### config.mk
export PLATFORM = ihp-sg13g2
export DESIGN_NAME = fifo_read_port
export DESIGN_NICKNAME = d
export VERILOG_FILES = /design/src/rtl/fifo_pkg.sv /design/src/rtl/fifo_skid2.sv /design/src/rtl/fifo_read_port.sv
export SDC_FILE = /design/constraint.sdc
export NUM_CORES = 1
export LEC_CHECK = 0
export ABC_AREA = 1
export BUFFER_PORTS_ARGS = -buffer_cell sg13g2_buf_4
export CELL_PAD_IN_SITES_DETAIL_PLACEMENT = 1
export CELL_PAD_IN_SITES_GLOBAL_PLACEMENT = 1
export CORE_UTILIZATION = 38
export CTS_CLUSTER_DIAMETER = 120
export DETAILED_ROUTE_END_ITERATION = 10
export PLACE_DENSITY_LB_ADDON = 0.1
export SYNTH_ARGS = -nofsm -noshare
export SYNTH_HDL_FRONTEND = slang
export SYNTH_SLANG_ARGS = --single-unit
### constraint.sdc
create_clock -name clk -period 1.1 [get_ports clk]
set_clock_uncertainty 0.15 [all_clocks]
set_input_delay 0.055 -clock clk [delete_from_list [all_inputs] [get_ports clk]]
set_output_delay 0.055 -clock clk [all_outputs]
set_load 0.02 [all_outputs]
### src/rtl/fifo_pkg.sv
// Shared types and helpers for the SRAM-backed FIFO (read and write sides).
package fifo_pkg;
  localparam int FIFO_DATA_W = 32;
  localparam int FIFO_ADDR_W = 4;

  typedef logic [FIFO_ADDR_W:0]   ptr_t;
  typedef logic [FIFO_ADDR_W-1:0] addr_t;
  typedef logic [FIFO_DATA_W-1:0] data_t;

  // Pointers carry a wrap bit, so plain modular subtraction gives the occupancy.
  function automatic ptr_t ptr_diff(input ptr_t a, input ptr_t b);
    return a - b;
  endfunction
endpackage

### src/rtl/fifo_skid2.sv
// Two-entry output buffer that absorbs the SRAM read latency; entry 0 is the head.
module fifo_skid2
  import fifo_pkg::*;
#(
  parameter int DATA_W = FIFO_DATA_W
) (
  input  logic              clk,
  input  logic              rst,
  input  logic              i_clr,
  input  logic              i_push,
  input  logic [DATA_W-1:0] i_data,
  input  logic              i_pop,
  output logic [DATA_W-1:0] o_head,
  output logic [1:0]        o_cnt
);

  logic [DATA_W-1:0] r_e0;
  logic [DATA_W-1:0] r_e1;
  logic [1:0]        r_cnt;

  // Caller guarantees no push into a full buffer and no pop from an empty one.
  always_ff @(posedge clk) begin
    if (rst) begin
      r_e0  <= '0;
      r_e1  <= '0;
      r_cnt <= '0;
    end else if (i_clr) begin
      r_cnt <= '0;
    end else begin
      case ({i_push, i_pop})
        2'b10: begin
          if (r_cnt == 2'd0) r_e0 <= i_data;
          else               r_e1 <= i_data;
          r_cnt <= r_cnt + 2'd1;
        end
        2'b01: begin
          r_e0  <= r_e1;
          r_cnt <= r_cnt - 2'd1;
        end
        2'b11: begin
          if (r_cnt == 2'd2) begin
            r_e0 <= r_e1;
            r_e1 <= i_data;
          end else begin
            r_e0 <= i_data;
          end
        end
        default: ;
      endcase
    end
  end

  assign o_head = r_e0;
  assign o_cnt  = r_cnt;

endmodule

### src/rtl/fifo_read_port.sv
// Consumer end of the SRAM FIFO: issues credited SRAM reads and streams entries out.
module fifo_read_port
  import fifo_pkg::*;
#(
  parameter int DATA_W = FIFO_DATA_W,
  parameter int ADDR_W = FIFO_ADDR_W
) (
  input  logic              clk,
  input  logic              rst,
  input  logic [ADDR_W:0]   wr_ptr,
  input  logic              flush,
  output logic [ADDR_W:0]   rd_ptr,
  output logic              sram_rd_en,
  output logic [ADDR_W-1:0] sram_rd_addr,
  input  logic [DATA_W-1:0] sram_rd_data,
  output logic              m_valid,
  output logic [DATA_W-1:0] m_data,
  input  logic              m_ready,
  output logic              empty,
  output logic [ADDR_W+1:0] level
);

  logic [ADDR_W:0] r_rd_ptr;
  logic            r_inflight;
  logic [1:0]      w_cnt;
  logic            w_pop;
  logic            w_issue;
  logic            w_sram_empty;
  logic [2:0]      w_credit;
  logic [ADDR_W:0] w_sram_lvl;

  // Full-width compare: equal low bits with differing wrap bit means full.
  assign w_sram_empty = (r_rd_ptr == wr_ptr);
  assign w_pop        = m_valid && m_ready;
  assign w_credit     = {1'b0, w_cnt} + {2'b00, r_inflight} - {2'b00, w_pop};
  assign w_issue      = !rst && !flush && !w_sram_empty && (w_credit < 3'd2);

  always_ff @(posedge clk) begin
    if (rst) begin
      r_rd_ptr   <= '0;
      r_inflight <= 1'b0;
    end else if (flush) begin
      r_rd_ptr   <= wr_ptr;
      r_inflight <= 1'b0;
    end else begin
      if (w_issue) r_rd_ptr <= r_rd_ptr + 1'b1;
      r_inflight <= w_issue;
    end
  end

  // A read returning during a flush is dropped by the buffer's clear.
  fifo_skid2 #(.DATA_W(DATA_W)) u_skid (
    .clk    (clk),
    .rst    (rst),
    .i_clr  (flush),
    .i_push (r_inflight),
    .i_data (sram_rd_data),
    .i_pop  (w_pop),
    .o_head (m_data),
    .o_cnt  (w_cnt)
  );

  assign w_sram_lvl   = wr_ptr - r_rd_ptr;
  assign level        = {1'b0, w_sram_lvl}
                      + {{(ADDR_W+1){1'b0}}, r_inflight}
                      + {{ADDR_W{1'b0}}, w_cnt};
  assign empty        = (level == '0);
  assign m_valid      = (w_cnt != 2'd0);
  assign rd_ptr       = r_rd_ptr;
  assign sram_rd_en   = w_issue;
  assign sram_rd_addr = r_rd_ptr[ADDR_W-1:0];

endmodule

* Word-level counts from Yosys, hierarchy flattened
Cells that the tools add are included.
Word-level totals: register bits 72, logic and storage cells 49, bits of input ports 41
Operators by class: reduce and logical (&&, ||, !) cells 17, eq/ne operators 8, add/sub/neg operators 8, bitwise gates (word level) 1, multiplexer cells 9, order comparisons 1
Operators with widths (count):
- 2-to-1 mux 32 bit | 4
- case mux 32 bit (3 select lines) | 1
- case mux 32 bit (2 select lines) | 1
- 2-to-1 mux 5 bit | 2
- nonzero test 2 bit | 4
- adder 5 x 1 -> 6 bit | 1
- adder 6 x 2 -> 6 bit | 1
- equality test 2 bit (second input constant) | 3
- logical NOT 6 bit | 1
- adder 5 x 1 -> 5 bit (second input constant) | 1
- equality test 5 bit | 1
- subtractor 5 bit | 1
- logical AND 1 bit | 4
- inequality test 2 x 1 -> 1 bit (second input constant) | 2
- case mux 2 bit (2 select lines) | 1
- AND reduction 4 bit | 1
- adder 2 x 1 -> 3 bit | 1
- logical NOT 1 bit | 3
- less-than comparator 3 x 2 -> 1 bit (second input constant) | 1
- AND reduction 3 bit | 1
- nonzero test 3 bit | 1
- subtractor 3 x 1 -> 3 bit | 1
- adder 2 x 1 -> 2 bit (second input constant) | 1
- equality test 2 x 1 -> 1 bit (second input constant) | 1
- other kinds (5) | 5

* Logic depth before layout (Yosys ltp)
Gate-level depths: netlist of the first run.
depth in word-level cells 7, gate-level depth with buffers 10, gate-level depth less buffers 10

* By module
From an unflattened synthesis of the first run, not the netlist that was laid out.
Unflattened totals: cell total of the unflattened synthesis 675, area total of the unflattened synthesis 8654.7 µm²
Modules (own cells, without submodules):
- fifo_skid2 | times used 1, seq. area each 3233.3 µm², area an instance 7328.4 µm², cells each 545
- fifo_read_port | times used 1, seq. area each 293.9 µm², area an instance 1326.3 µm², cells each 130

* Worst setup path after synthesis of the first run
OpenSTA, ideal clock, no wires.
path type register to output, start reg r_rd_ptr[0] (netlist: rd_ptr[0]), end out level[5], stages on the path, launching flop included 7, data arrival time 1085 ps, slack -190 ps, cell sequence dfrbpq_1 nand2_1 a21oi_1 a21oi_1 xor2_1 nand2_1 nor2_1
Between the ends: longest elaborated chain between the ends 3
RTL lines:
- from (decl) | RTL line fifo_read_port.sv:23 | logic [ADDR_W:0] r_rd_ptr;
- from (signal assigned) | RTL line fifo_read_port.sv:43 | r_rd_ptr <= wr_ptr;
- from (signal assigned) | RTL line fifo_read_port.sv:46 | if (w_issue) r_rd_ptr <= r_rd_ptr + 1'b1;
- subtractor 5 bit | RTL line fifo_read_port.sv:63 | assign w_sram_lvl = wr_ptr - r_rd_ptr;
- adder 5 x 1 -> 6 bit | RTL line fifo_read_port.sv:65 | + {{(ADDR_W+1){1'b0}}, r_inflight}
- adder 6 x 2 -> 6 bit | RTL line fifo_read_port.sv:66 | + {{ADDR_W{1'b0}}, w_cnt};
- to (decl) | RTL line fifo_read_port.sv:20 | output logic [ADDR_W+1:0] level
No other way between the ends.

* Worst setup path in the final report of the first run
start reg r_rd_ptr[1] (netlist: rd_ptr[1]), end out empty
Between the ends: longest elaborated chain between the ends 4
RTL lines:
- subtractor 5 bit | RTL line fifo_read_port.sv:63
- adder 5 x 1 -> 6 bit | RTL line fifo_read_port.sv:65
- adder 6 x 2 -> 6 bit | RTL line fifo_read_port.sv:66
- logical NOT 6 bit | RTL line fifo_read_port.sv:67 | assign empty = (level == '0);
- to (decl) | RTL line fifo_read_port.sv:19 | output logic empty,
No other way between the ends.

==> results.md, run 1 <==
- Starting Density: 0.385
- Most frequent cells in the layout: 90 x inv_1, 88 x buf_4, 72 x tiehi
- Sw Ratio: 0.206
- Final ANT Viol Nets: 0
- TAP cells: 0
- Gate power share: 0.168
- Syn Std Cell Area: 6800 µm²
- H-Tree Depth: 4
- Routed length on Metal2: 12700 µm
- Most common cell after layout, fill and taps aside: inv_1
- Vias: 4259
- Largest stage delay on the critical path: 0.20 ns
- Wire per inst: 28.0 µm
- Routed length on Metal3: 7940 µm
- Cells after synthesis: 452
- Post-synthesis sequential area ratio: 0.519
- Kind of cell adding the most delay to the critical path: simple AND/OR/NAND/NOR gates
- Startpoint Class: flop
- Final Core Density: 0.681
- Via density per instance: 5.50
- Fillers: 1131
- Placed instance area: 9240 µm²
- Largest net degree at the start of global routing: 17
- Total GRT Usage: 0.0939
- Die ar.: 28500 µm²
- Share of cells above drive strength 1: 0.298
- Final Hold Fails: 0
- Final cycle utilization of the critical path: 1.42
- CTS root buf: buf_4
- Clock transition at the registers of the reported paths: 0.03 ns
- Synth Area per Inst: 15.0 µm²
- Die Y: 169 µm
- Maxcap violations: 0
- Die X: 169 µm
- WS Path Type: reg -> out
- Total grt overflow: 0
- Clk sinks: 72
- Slew headroom: 0.916
- ANT cells: 0
- Metal4 usage: 0.00336
- Synth top area share: 0.519
- Clock share of power: 0.294
- Max frequency: 640 MHz
- Synth area leaders: dfrbpq_1 52%, a21oi_1 10%, a221oi_1 6.8%, inv_1 6.8%, nand2_1 5.9%
- Core Box Area: 17700 µm²
- Iteration-0 DRC Markers: 292
- CTS tree: done
- Req. time, crit path: 0.89 ns
- Vias in the first global route: 4374
- Lkg Pwr: 375 nW
- CP max-delay cell: dfrbpq_2
- Num rows: 35
- RSZ-0062 raised after global routing: yes
- Final worst slack: -0.464 ns
- Worst Tran Pin Value: 0.211 ns
- IO Pins: 91
- Final Max Tran Viols: 0
- Failing checks: fanout limit, setup timing
- Sw power: 1.43 mW
- Crit path cell chain: xnor2_1, xnor2_1, nor2_1, a21oi_2, nand2b_1, nor2_2, nor2b_2, buf_8
- Max-fanout violation count: 1
- DRC viols: 0
- Clock tree buffer depth: 2
- TNS Setup: -23.98 ns
- CP arrival: 1.36 ns
- Synth Warn #: 1
- Design area: 12000 µm²
- Crit path time final: 1.56 ns
- Pre-antenna DRT Iters: 4
- CP Capture Type: primary output
- Post-synth top area cell: dfrbpq_1
- Synthesis-to-finish area growth: 76.8%
- Critical path's most frequent cell: xnor2_1
- Class of the worst hold path: in -> reg
- Hold slack: 0.0975 ns
- Grt Metal3 use: 0.125
- First-pass GRT wire length: 30300 µm
- Setup Viol. Count Final: 80
- Crit path max fanout: 4
- Unique masters post-synth: 24
- Peak VDD IR: 33.4 mV
- Seq pwr share: 0.537
- Internal power: 5.50 mW
- Later-pin clock latency in the skew report: 0.34 ns
- Buffers and inverters on the worst path: 1
- Routed wire length: 21700 µm
- PwrDens: 576 nW/µm²
- # port buffers: 90
- Metal2 GRT Util: 0.264
- Initial antenna violation count: 0
- Inserted Clock Buffers: 17
- DR WL Metal4: 1020 µm
- Top Usage Layer GRT: Metal2
- Hpwl dp: 12600 µm
- Synth Register Bits: 72
- Nets@finish: 803
- Gp weighted congestion: 0.494
- Run status: finished, violations left
## per-stage QoR
stage / cells / setup WS, ns / power (mW)
after global placement: 673 / -0.104 / 4.54
after floorplan: 523 / -0.0694 / 4.13
final: 775 / -0.464 / 6.93
after detailed placement: 673 / -0.200 / 4.56
after global routing: 775 / -0.584 / 7.16
after CTS: 763 / -0.453 / 6.78
## worst paths after layout
kind | startpoint | to | slack (ns) | cells past startpoint
max | rd_ptr[1] | empty | -0.46 | 8
min reg2reg | u_skid.r_e1[9] | u_skid.r_e1[9] | 0.14 | 2
min | m_ready | u_skid.o_cnt[1] | 0.1 | 7
max reg2reg | rd_ptr[0] | rd_ptr[1] | -0.39 | 11
## per-layer routing
| metal | vias up | part of all wire |
|---|---|---|
| Metal2 | 2009 | 0.59 |
| Metal1 | 2108 | - |
| Metal5 | - | 0.0011 |
| Metal3 | 140 | 0.37 |
| Metal4 | 2 | 0.047 |
## area by class of cell
class | count | area, µm² | share of cell area
repair buffers | 254 | 4260 | 0.354
flip-flops and latches | 72 | 3540 | 0.294
multi-input cells | 259 | 2740 | 0.228
tie cells | 72 | 523 | 0.0435
inverters | 86 | 479 | 0.0398
clock buffers | 24 | 443 | 0.0368
clock inverters | 8 | 43.5 | 0.00362
## worst min-delay path, stage by stage
cell     delay [ns]
buf_4          0.07
inv_1          0.07
nand2_1        0.08
nand2_1        0.07
buf_1          0.09
inv_1          0.05
nor3_1         0.05
## cell families after synthesis
kind of cell              Yosys count  share of synthesized area
DFF                                72                      0.519
AOI/OAI and AO/OA                 149                      0.225
buffers and inverters             120                      0.111
xor gates and xnor gates           17                     0.0363
and+or+nand+nor                    93                      0.108
other                               1                    0.00107
## power groups by stage
stage,combinational (mW),sequential [mW],clock (mW)
floorplan,0.339,3.79,0
global placement,0.790,3.75,0
detailed placement,0.808,3.76,0
CTS,1.05,3.72,2.01
global route,1.25,3.73,2.18
finish,1.16,3.72,2.04
## flip-flops by register name, indices dropped and copies added, names as in the netlist
signal / cells
u_skid.o_head: 32
u_skid.r_e1: 32
rd_ptr: 5
u_skid.o_cnt: 2
r_inflight: 1
## repair_timing
action | CTS | global route
resized for setup | 101 | 51
endpoints found under the setup margin | 81 | 82
hold buffers | 41 | 0
pin swaps | 32 | 35
endpoints found under the hold margin | 71 | 0
setup buffers | 20 | 18
## synthesized netlist by cell type
cell type / count
nor3_1: 1
dfrbpq_1: 72
or2_1: 1
a21oi_2: 1
inv_1: 85
nor2b_2: 2
nor2b_1: 1
buf_1: 21
inv_2: 1
nand2_2: 2
nor2_2: 1
a21oi_1: 76
xor2_1: 4
xnor2_1: 13
o21ai_1: 40
buf_2: 12
tiehi: 1
nor2_1: 17
nand3_1: 10
buf_8: 1
nand2_1: 55
a221oi_1: 32
nand3b_1: 2
nand2b_1: 1
Power figures use the tool's default switching activity.
==> run 2, diff against run 1 <==
GPL_TIMING_DRIVEN = 0   (was default)
clock period = 1.4 ns   (was 1.1 ns; I/O delays follow)
==> results.md, run 2 (synthesis gave the netlist of run 1 again) <==
- CTS root buf: buf_4
- Maxcap violations: 0 (unchanged)
- Class of the worst hold path: in -> reg
- Worst Tran Pin Value: 0.234 ns (+0.0229 ns)
- Final Max Tran Viols: 0 (unchanged)
- Num rows: 35 (unchanged)
- Sw Ratio: 0.194 (-0.0124)
- CP max-delay cell: dfrbpq_2
- WS Path Type: reg -> out
- # port buffers: 89 (-1.1%)
- Internal power: 4.15 mW (-25%)
- Crit path depth: 7 (-1)
- Crit path cell chain: xnor2_1, xnor2_1, xnor2_1, xor2_1, nand2_1, nor2b_2, buf_8
- Req. time, crit path: 1.18 ns (+0.29 ns)
- Iteration-0 DRC Markers: 148 (-49%)
- First-pass GRT wire length: 28100 µm (-7.1%)
- ANT cells: 0 (unchanged)
- Die ar.: 28500 µm² (unchanged)
- Final cycle utilization of the critical path: 1.14
- Run status: finished, violations left
- Final ANT Viol Nets: 0 (unchanged)
- Hold Path Stages: 5 (-2)
- Area of the multi-input gates: 2590 µm² (-5.5%)
- Total GRT Usage: 0.0874 (-0.00646)
- Crit path max fanout: 6 (+2)
- Vias: 3867 (-9.2%)
- Inserted Clock Buffers: 17 (unchanged)
- Failing checks: fanout limit, setup timing
- Initial antenna violation count: 0 (unchanged)
- CTS tree: done
- RSZ-0062 raised after global routing: yes
- FF-to-FF path depth: 10 (-1)
- CP Capture Type: primary output
- Inst Count DP: 642 (-4.6%)
- Final worst slack: -0.190 ns (+0.274 ns)
- Clk sinks: 72 (unchanged)
- Hpwl dp: 13300 µm (+5.0%)
- Critical path's most frequent cell: xnor2_1
- Nets@finish: 767 (-4.5%)
- CP arrival: 1.37 ns (about the same)
- Post-route insts no fill: 732 (-5.5%)
- DRC viols: 0 (unchanged)
- Peak VDD IR: 4.70 mV (-86%)
- Gate power share: 0.144 (-0.024)
- Fillers: 1193 (+5.5%)
- Lkg Pwr: 456 nW (+22%)
- Max frequency: 629 MHz
- Wire per inst: 24.3 µm (-13%)
- HP Start: flush
- Clock share of power: 0.287 (-0.007)
- Via density per instance: 5.28 (-3.9%)
- Startpoint Class: flop
- Total grt overflow: 0 (unchanged)
- RR Startpoint: rd_ptr[1]
- Later-pin clock latency in the skew report: 0.33 ns (about the same)
- Max-fanout violation count: 1 (unchanged)
- Synthesis-to-finish area growth: 53.4%
- Kind of cell adding the most delay to the critical path: XOR/XNOR gates
- IO Pins: 91 (unchanged)
- Hold slack: 0.0111 ns (-0.0864 ns)
- Largest stage delay on the critical path: 0.22 ns (+0.02 ns)
- H-Tree Depth: 4 (unchanged)
- Die X: 169 µm (unchanged)
- Most common cell after layout, fill and taps aside: buf_4
- Crit path time final: 1.59 ns
- Final Power: 5.15 mW (-26%)
- Core Box Area: 17700 µm² (unchanged)
- Starting Density: 0.385 (unchanged)
- Routed wire length: 17800 µm (-18%)
- Register area: 3540 µm² (about the same)
- Largest net degree at the start of global routing: 17 (unchanged)
- TAP cells: 0 (unchanged)
- Gp weighted congestion: 0.486 (-1.6%)
- Vias in the first global route: 4145 (-5.2%)
- Most frequent cells in the layout: 99 x buf_4, 91 x inv_1, 73 x a21oi_1
- Share of cells above drive strength 1: 0.243 (-0.0549)
- Slew headroom: 0.907 (-0.00913)
- Seq pwr share: 0.568 (+0.031)
- Buffers and inverters on the worst path: 1 (unchanged)
- PwrDens: 493 nW/µm² (-14%)
- Sw power: 0.996 mW (-30%)
- Clock transition at the registers of the reported paths: 0.03 ns (about the same)
- Critical path startpoint: rd_ptr[1]
- Pre-antenna DRT Iters: 5 (+1)
- Final Hold Fails: 0 (unchanged)
- Setup Viol. Count Final: 7 (-91%)
- Die Y: 169 µm (unchanged)
- Clock tree buffer depth: 2 (unchanged)
## run 2: cell types whose count changed in the layout (fill, tap and decap cells not counted), moves of 2 or more
cell     delta
a21oi_1    +27
a21oi_2    -27
buf_16     -27
buf_1      -20
buf_4      +11
buf_8      -11
buf_2       +4
nand2_1     +2
nand2_2     -2
## run 2: what timing repair did
item | CTS | global route
hold endpoints to repair | 71 | 0
pin swaps | 18 | 20
setup buffers | 20 | 8
endpoints found under the setup margin | 71 | 71
hold buffers | 41 | 0
resized for setup | 48 | 35
gates cloned | 0 | 0
## run 2: power groups by stage
stage          logic, mW  registers [mW]  clock network [mW]
2_1_floorplan      0.263            2.98                   0
3_3_place_gp       0.563            2.95                   0
3_5_place_dp       0.598            2.95                   0
4_1_cts            0.724            2.92                1.51
5_1_grt            0.811            2.93                1.59
6_report           0.742            2.93                1.48
## run 2: worst paths after layout
kind | slack, ns | to
worst max-delay path | -0.19 | empty
worst min register to register | 0.14 | u_skid.r_e1[22]
worst min-delay path | 0.01 | u_skid.o_cnt[0]
worst max register to register | 0.02 | rd_ptr[0]
## run 2: tightest hold or removal path: stages
cell and delay (ns):
buf_2 0.06, buf_1 0.16, nor2_1 0.07, inv_1 0.06
nor2_1 0.05
## run 2: metal layers
metal	vias to the layer above	routed length, µm	GRT usage
Metal1	2037	-	-
Metal2	1771	10300	0.240
Metal3	59	7180	0.123
Metal4	0	353	0.00128
Metal5	-	0	0
## run 2: cell type report
cell class              count  share of cell area
plain buffers              33              0.0273
tie cells                  72              0.0501
multi-input cells         259               0.248
clock inverters             8             0.00417
clock buffers              17              0.0376
inverters                  86              0.0454
repair buffers            185               0.248
flip-flops and latches     72               0.339
## run 2: per-stage QoR
step	worst slack, ns	util	area, µm²	setup TNS, ns
after floorplan	0.0954	-	7320	0
final	-0.190	0.591	10400	-0.847
after CTS	-0.202	0.580	10200	-1.58
after global placement	-0.0592	0.488	8610	-0.210
after detailed placement	-0.229	0.500	8830	-10.31
after global routing	-0.296	0.591	10400	-2.02
==> run 3, diff against run 2 <==
==> constraint.sdc (replaced) <==
create_clock -name clk -period 1.4 [get_ports clk]
set_clock_uncertainty 0.15 [all_clocks]
set_input_delay 0.21 -clock clk [delete_from_list [all_inputs] [get_ports clk]]
set_output_delay 0.21 -clock clk [all_outputs]
set_load 0.02 [all_outputs]
==> results.md, run 3 (synthesis gave the netlist of run 1 again) <==
- Share of cells above drive strength 1: 0.297 (+0.0540)
- Die ar.: 28500 µm² (unchanged)
- Die X: 169 µm (unchanged)
- RSZ-0062 raised after global routing: yes
- RR Startpoint: rd_ptr[1]
- Final cycle utilization of the critical path: 1.24 (+0.109)
- # port buffers: 89 (unchanged)
- Seq pwr share: 0.546 (-0.022)
- Final Hold Fails: 0 (unchanged)
- Routed wire length: 18800 µm (+5.6%)
- Hold slack: 0.0211 ns (+0.0100 ns)
- Post-Place Worst Slack: -0.327 ns (-0.0979 ns)
- DR WL Metal4: 371 µm (+5.1%)
- CTS tree: done
- FF-to-FF path depth: 11 (+1)
- Wire per inst: 25.2 µm (+3.5%)
- Die Y: 169 µm (unchanged)
- Largest net degree at the start of global routing: 17 (unchanged)
- CP Capture Type: primary output
- Lkg Pwr: 419 nW (-8.1%)
- H-Tree Depth: 4 (unchanged)
- Maxcap violations: 0 (unchanged)
- Peak VDD IR: 11.9 mV (+150%)
- Clk sinks: 72 (unchanged)
- IO Pins: 91 (unchanged)
- Num rows: 35 (unchanged)
- Max frequency: 574 MHz (-8.7%)
- Later-pin clock latency in the skew report: 0.34 ns (about the same)
- Iteration-0 DRC Markers: 212 (+43%)
- Inserted Clock Buffers: 17 (unchanged)
- Startpoint Class: flop
- Crit path cell chain: xnor2_1, xnor2_1, buf_1, xnor2_1, xor2_1, nand2_1, nor2b_2, buf_8
- Routed length on Metal3: 7420 µm (+3.3%)
- CP arrival: 1.38 ns (about the same)
- Crit path max fanout: 7 (+1)
- Most frequent cells in the layout: 89 x inv_1, 89 x buf_4, 72 x tiehi
- WS Path Type: reg -> out
- FF-to-FF End: rd_ptr[4]
- CTS root buf: buf_4
- Slew headroom: 0.921 (+0.0139)
- Nets@finish: 775 (+1.0%)
- Total GRT Usage: 0.0857 (-0.00171)
- Hpwl dp: 13300 µm (-0.13%)
- Clock tree buffer depth: 2 (unchanged)
- Vias: 3901 (+0.88%)
- Class of the worst hold path: in -> reg
- Critical path's most frequent cell: xnor2_1
- Failing checks: fanout limit, setup timing
- Final worst slack: -0.342 ns (-0.152 ns)
- ANT cells: 0 (unchanged)
- R2R Setup Slk: -0.07 ns (-0.09 ns)
- Req. time, crit path: 1.04 ns (-0.14 ns)
- Clock transition at the registers of the reported paths: 0.03 ns (about the same)
- Clock share of power: 0.292 (+0.005)
- Hold Path Stages: 5 (unchanged)
- DRC viols: 0 (unchanged)
- Starting Density: 0.385 (unchanged)
- Gp weighted congestion: 0.483 (-0.70%)
- Sw Ratio: 0.198 (+0.00424)
- Crit path depth: 8 (+1)
- CP max-delay cell: dfrbpq_2
- Total grt overflow: 0 (unchanged)
- Synthesis-to-finish area growth: 64.7%
- Initial antenna violation count: 0 (unchanged)
- Sw power: 1.06 mW (+6.4%)
- Vias in the first global route: 4175 (+0.72%)
- Fillers: 1158 (-2.9%)
- Largest stage delay on the critical path: 0.22 ns (about the same)
- Internal power: 4.30 mW (+3.5%)
- Gate power share: 0.162 (+0.018)
- TAP cells: 0 (unchanged)
- Crit path time final: 1.74 ns (+0.152 ns)
- Routed length on Metal2: 11000 µm (+7.3%)
- Via density per instance: 5.22 (-1.1%)
- Kind of cell adding the most delay to the critical path: XOR/XNOR gates
- Final Max Tran Viols: 0 (unchanged)
- Core Box Area: 17700 µm² (unchanged)
- Buffers and inverters on the worst path: 2 (+1)
- Final ANT Viol Nets: 0 (unchanged)
- WHS Endpoint: rd_ptr[0]
- PwrDens: 478 nW/µm² (-3.0%)
- Pre-antenna DRT Iters: 4 (-1)
- Run status: finished, violations left
- Setup Viol. Count Final: 14 (+7)
- Worst Tran Pin Value: 0.199 ns (-0.0348 ns)
- HP Start: wr_ptr[0]
- Max-fanout violation count: 1 (unchanged)
- First-pass GRT wire length: 27600 µm (-1.8%)
run 3: how the worst max path moves through the flow:
stage,from,endpoint,slack (ns)
2_1_floorplan,rd_ptr[1],level[4],0.003
3_3_place_gp,wr_ptr[0],level[4],-0.13
3_5_place_dp,flush,u_skid.o_head[17],-0.33
4_1_cts,rd_ptr[1],empty,-0.36
5_1_grt,rd_ptr[1],empty,-0.49
6_report,rd_ptr[1],empty,-0.34
run 3: stage by stage:
step | power, mW | cell area, µm² | cells | TNS, ns | util
global route | 5.55 | 11200 | 747 | -6.60 | 0.634
CTS | 5.22 | 10200 | 728 | -2.24 | 0.577
global placement | 3.51 | 8610 | 612 | -0.577 | 0.488
floorplan | 3.24 | 7320 | 523 | 0 | -
detailed placement | 3.55 | 8830 | 642 | -16.20 | 0.500
finish | 5.36 | 11200 | 747 | -2.43 | 0.634
run 3: layout make-up:
cell class	count	area (µm²)	share of cell area
sequential	72	3540	0.316
timing repair buffer	197	3000	0.268
multi-input combinational	259	2730	0.244
tie	72	523	0.0467
inverter	86	481	0.0429
buffer	29	445	0.0397
clock buffer	24	443	0.0395
clock inverter	8	43.5	0.00389
run 3: per-layer routing:
metal | vias to the layer above | GRT usage | share of wire
Metal3 | 50 | 0.123 | 0.39
Metal4 | 0 | 0.000481 | 0.020
Metal5 | - | 0 | 0
Metal2 | 1787 | 0.232 | 0.59
Metal1 | 2064 | - | -
run 3: timing repair:
item / CTS / global route
setup endpoints to repair: 73 / 73
pin swaps: 17 / 42
setup buffers: 19 / 30
cloned: 0 / 0
gates resized for setup: 43 / 127
hold buffers: 35 / 0
endpoints found under the hold margin: 67 / 0
run 3: worst register-to-register path: stages (launching register included):
cell and delay, ns:
dfrbpq_2 0.22, xnor2_1 0.13, buf_2 0.11, buf_2 0.07
nand3_1 0.07, or2_1 0.14, nand2_2 0.05, buf_2 0.09
buf_8 0.08, nand2_2 0.11, nand2_2 0.05, a21oi_1 0.06
run 3: power by group through the flow:
stage / registers [mW] / clock network, mW / logic (mW)
floorplan: 2.98 / 0 / 0.264
global placement: 2.95 / 0 / 0.564
detailed placement: 2.95 / 0 / 0.596
CTS: 2.92 / 1.58 / 0.720
global route: 2.93 / 1.68 / 0.941
finish: 2.93 / 1.56 / 0.868
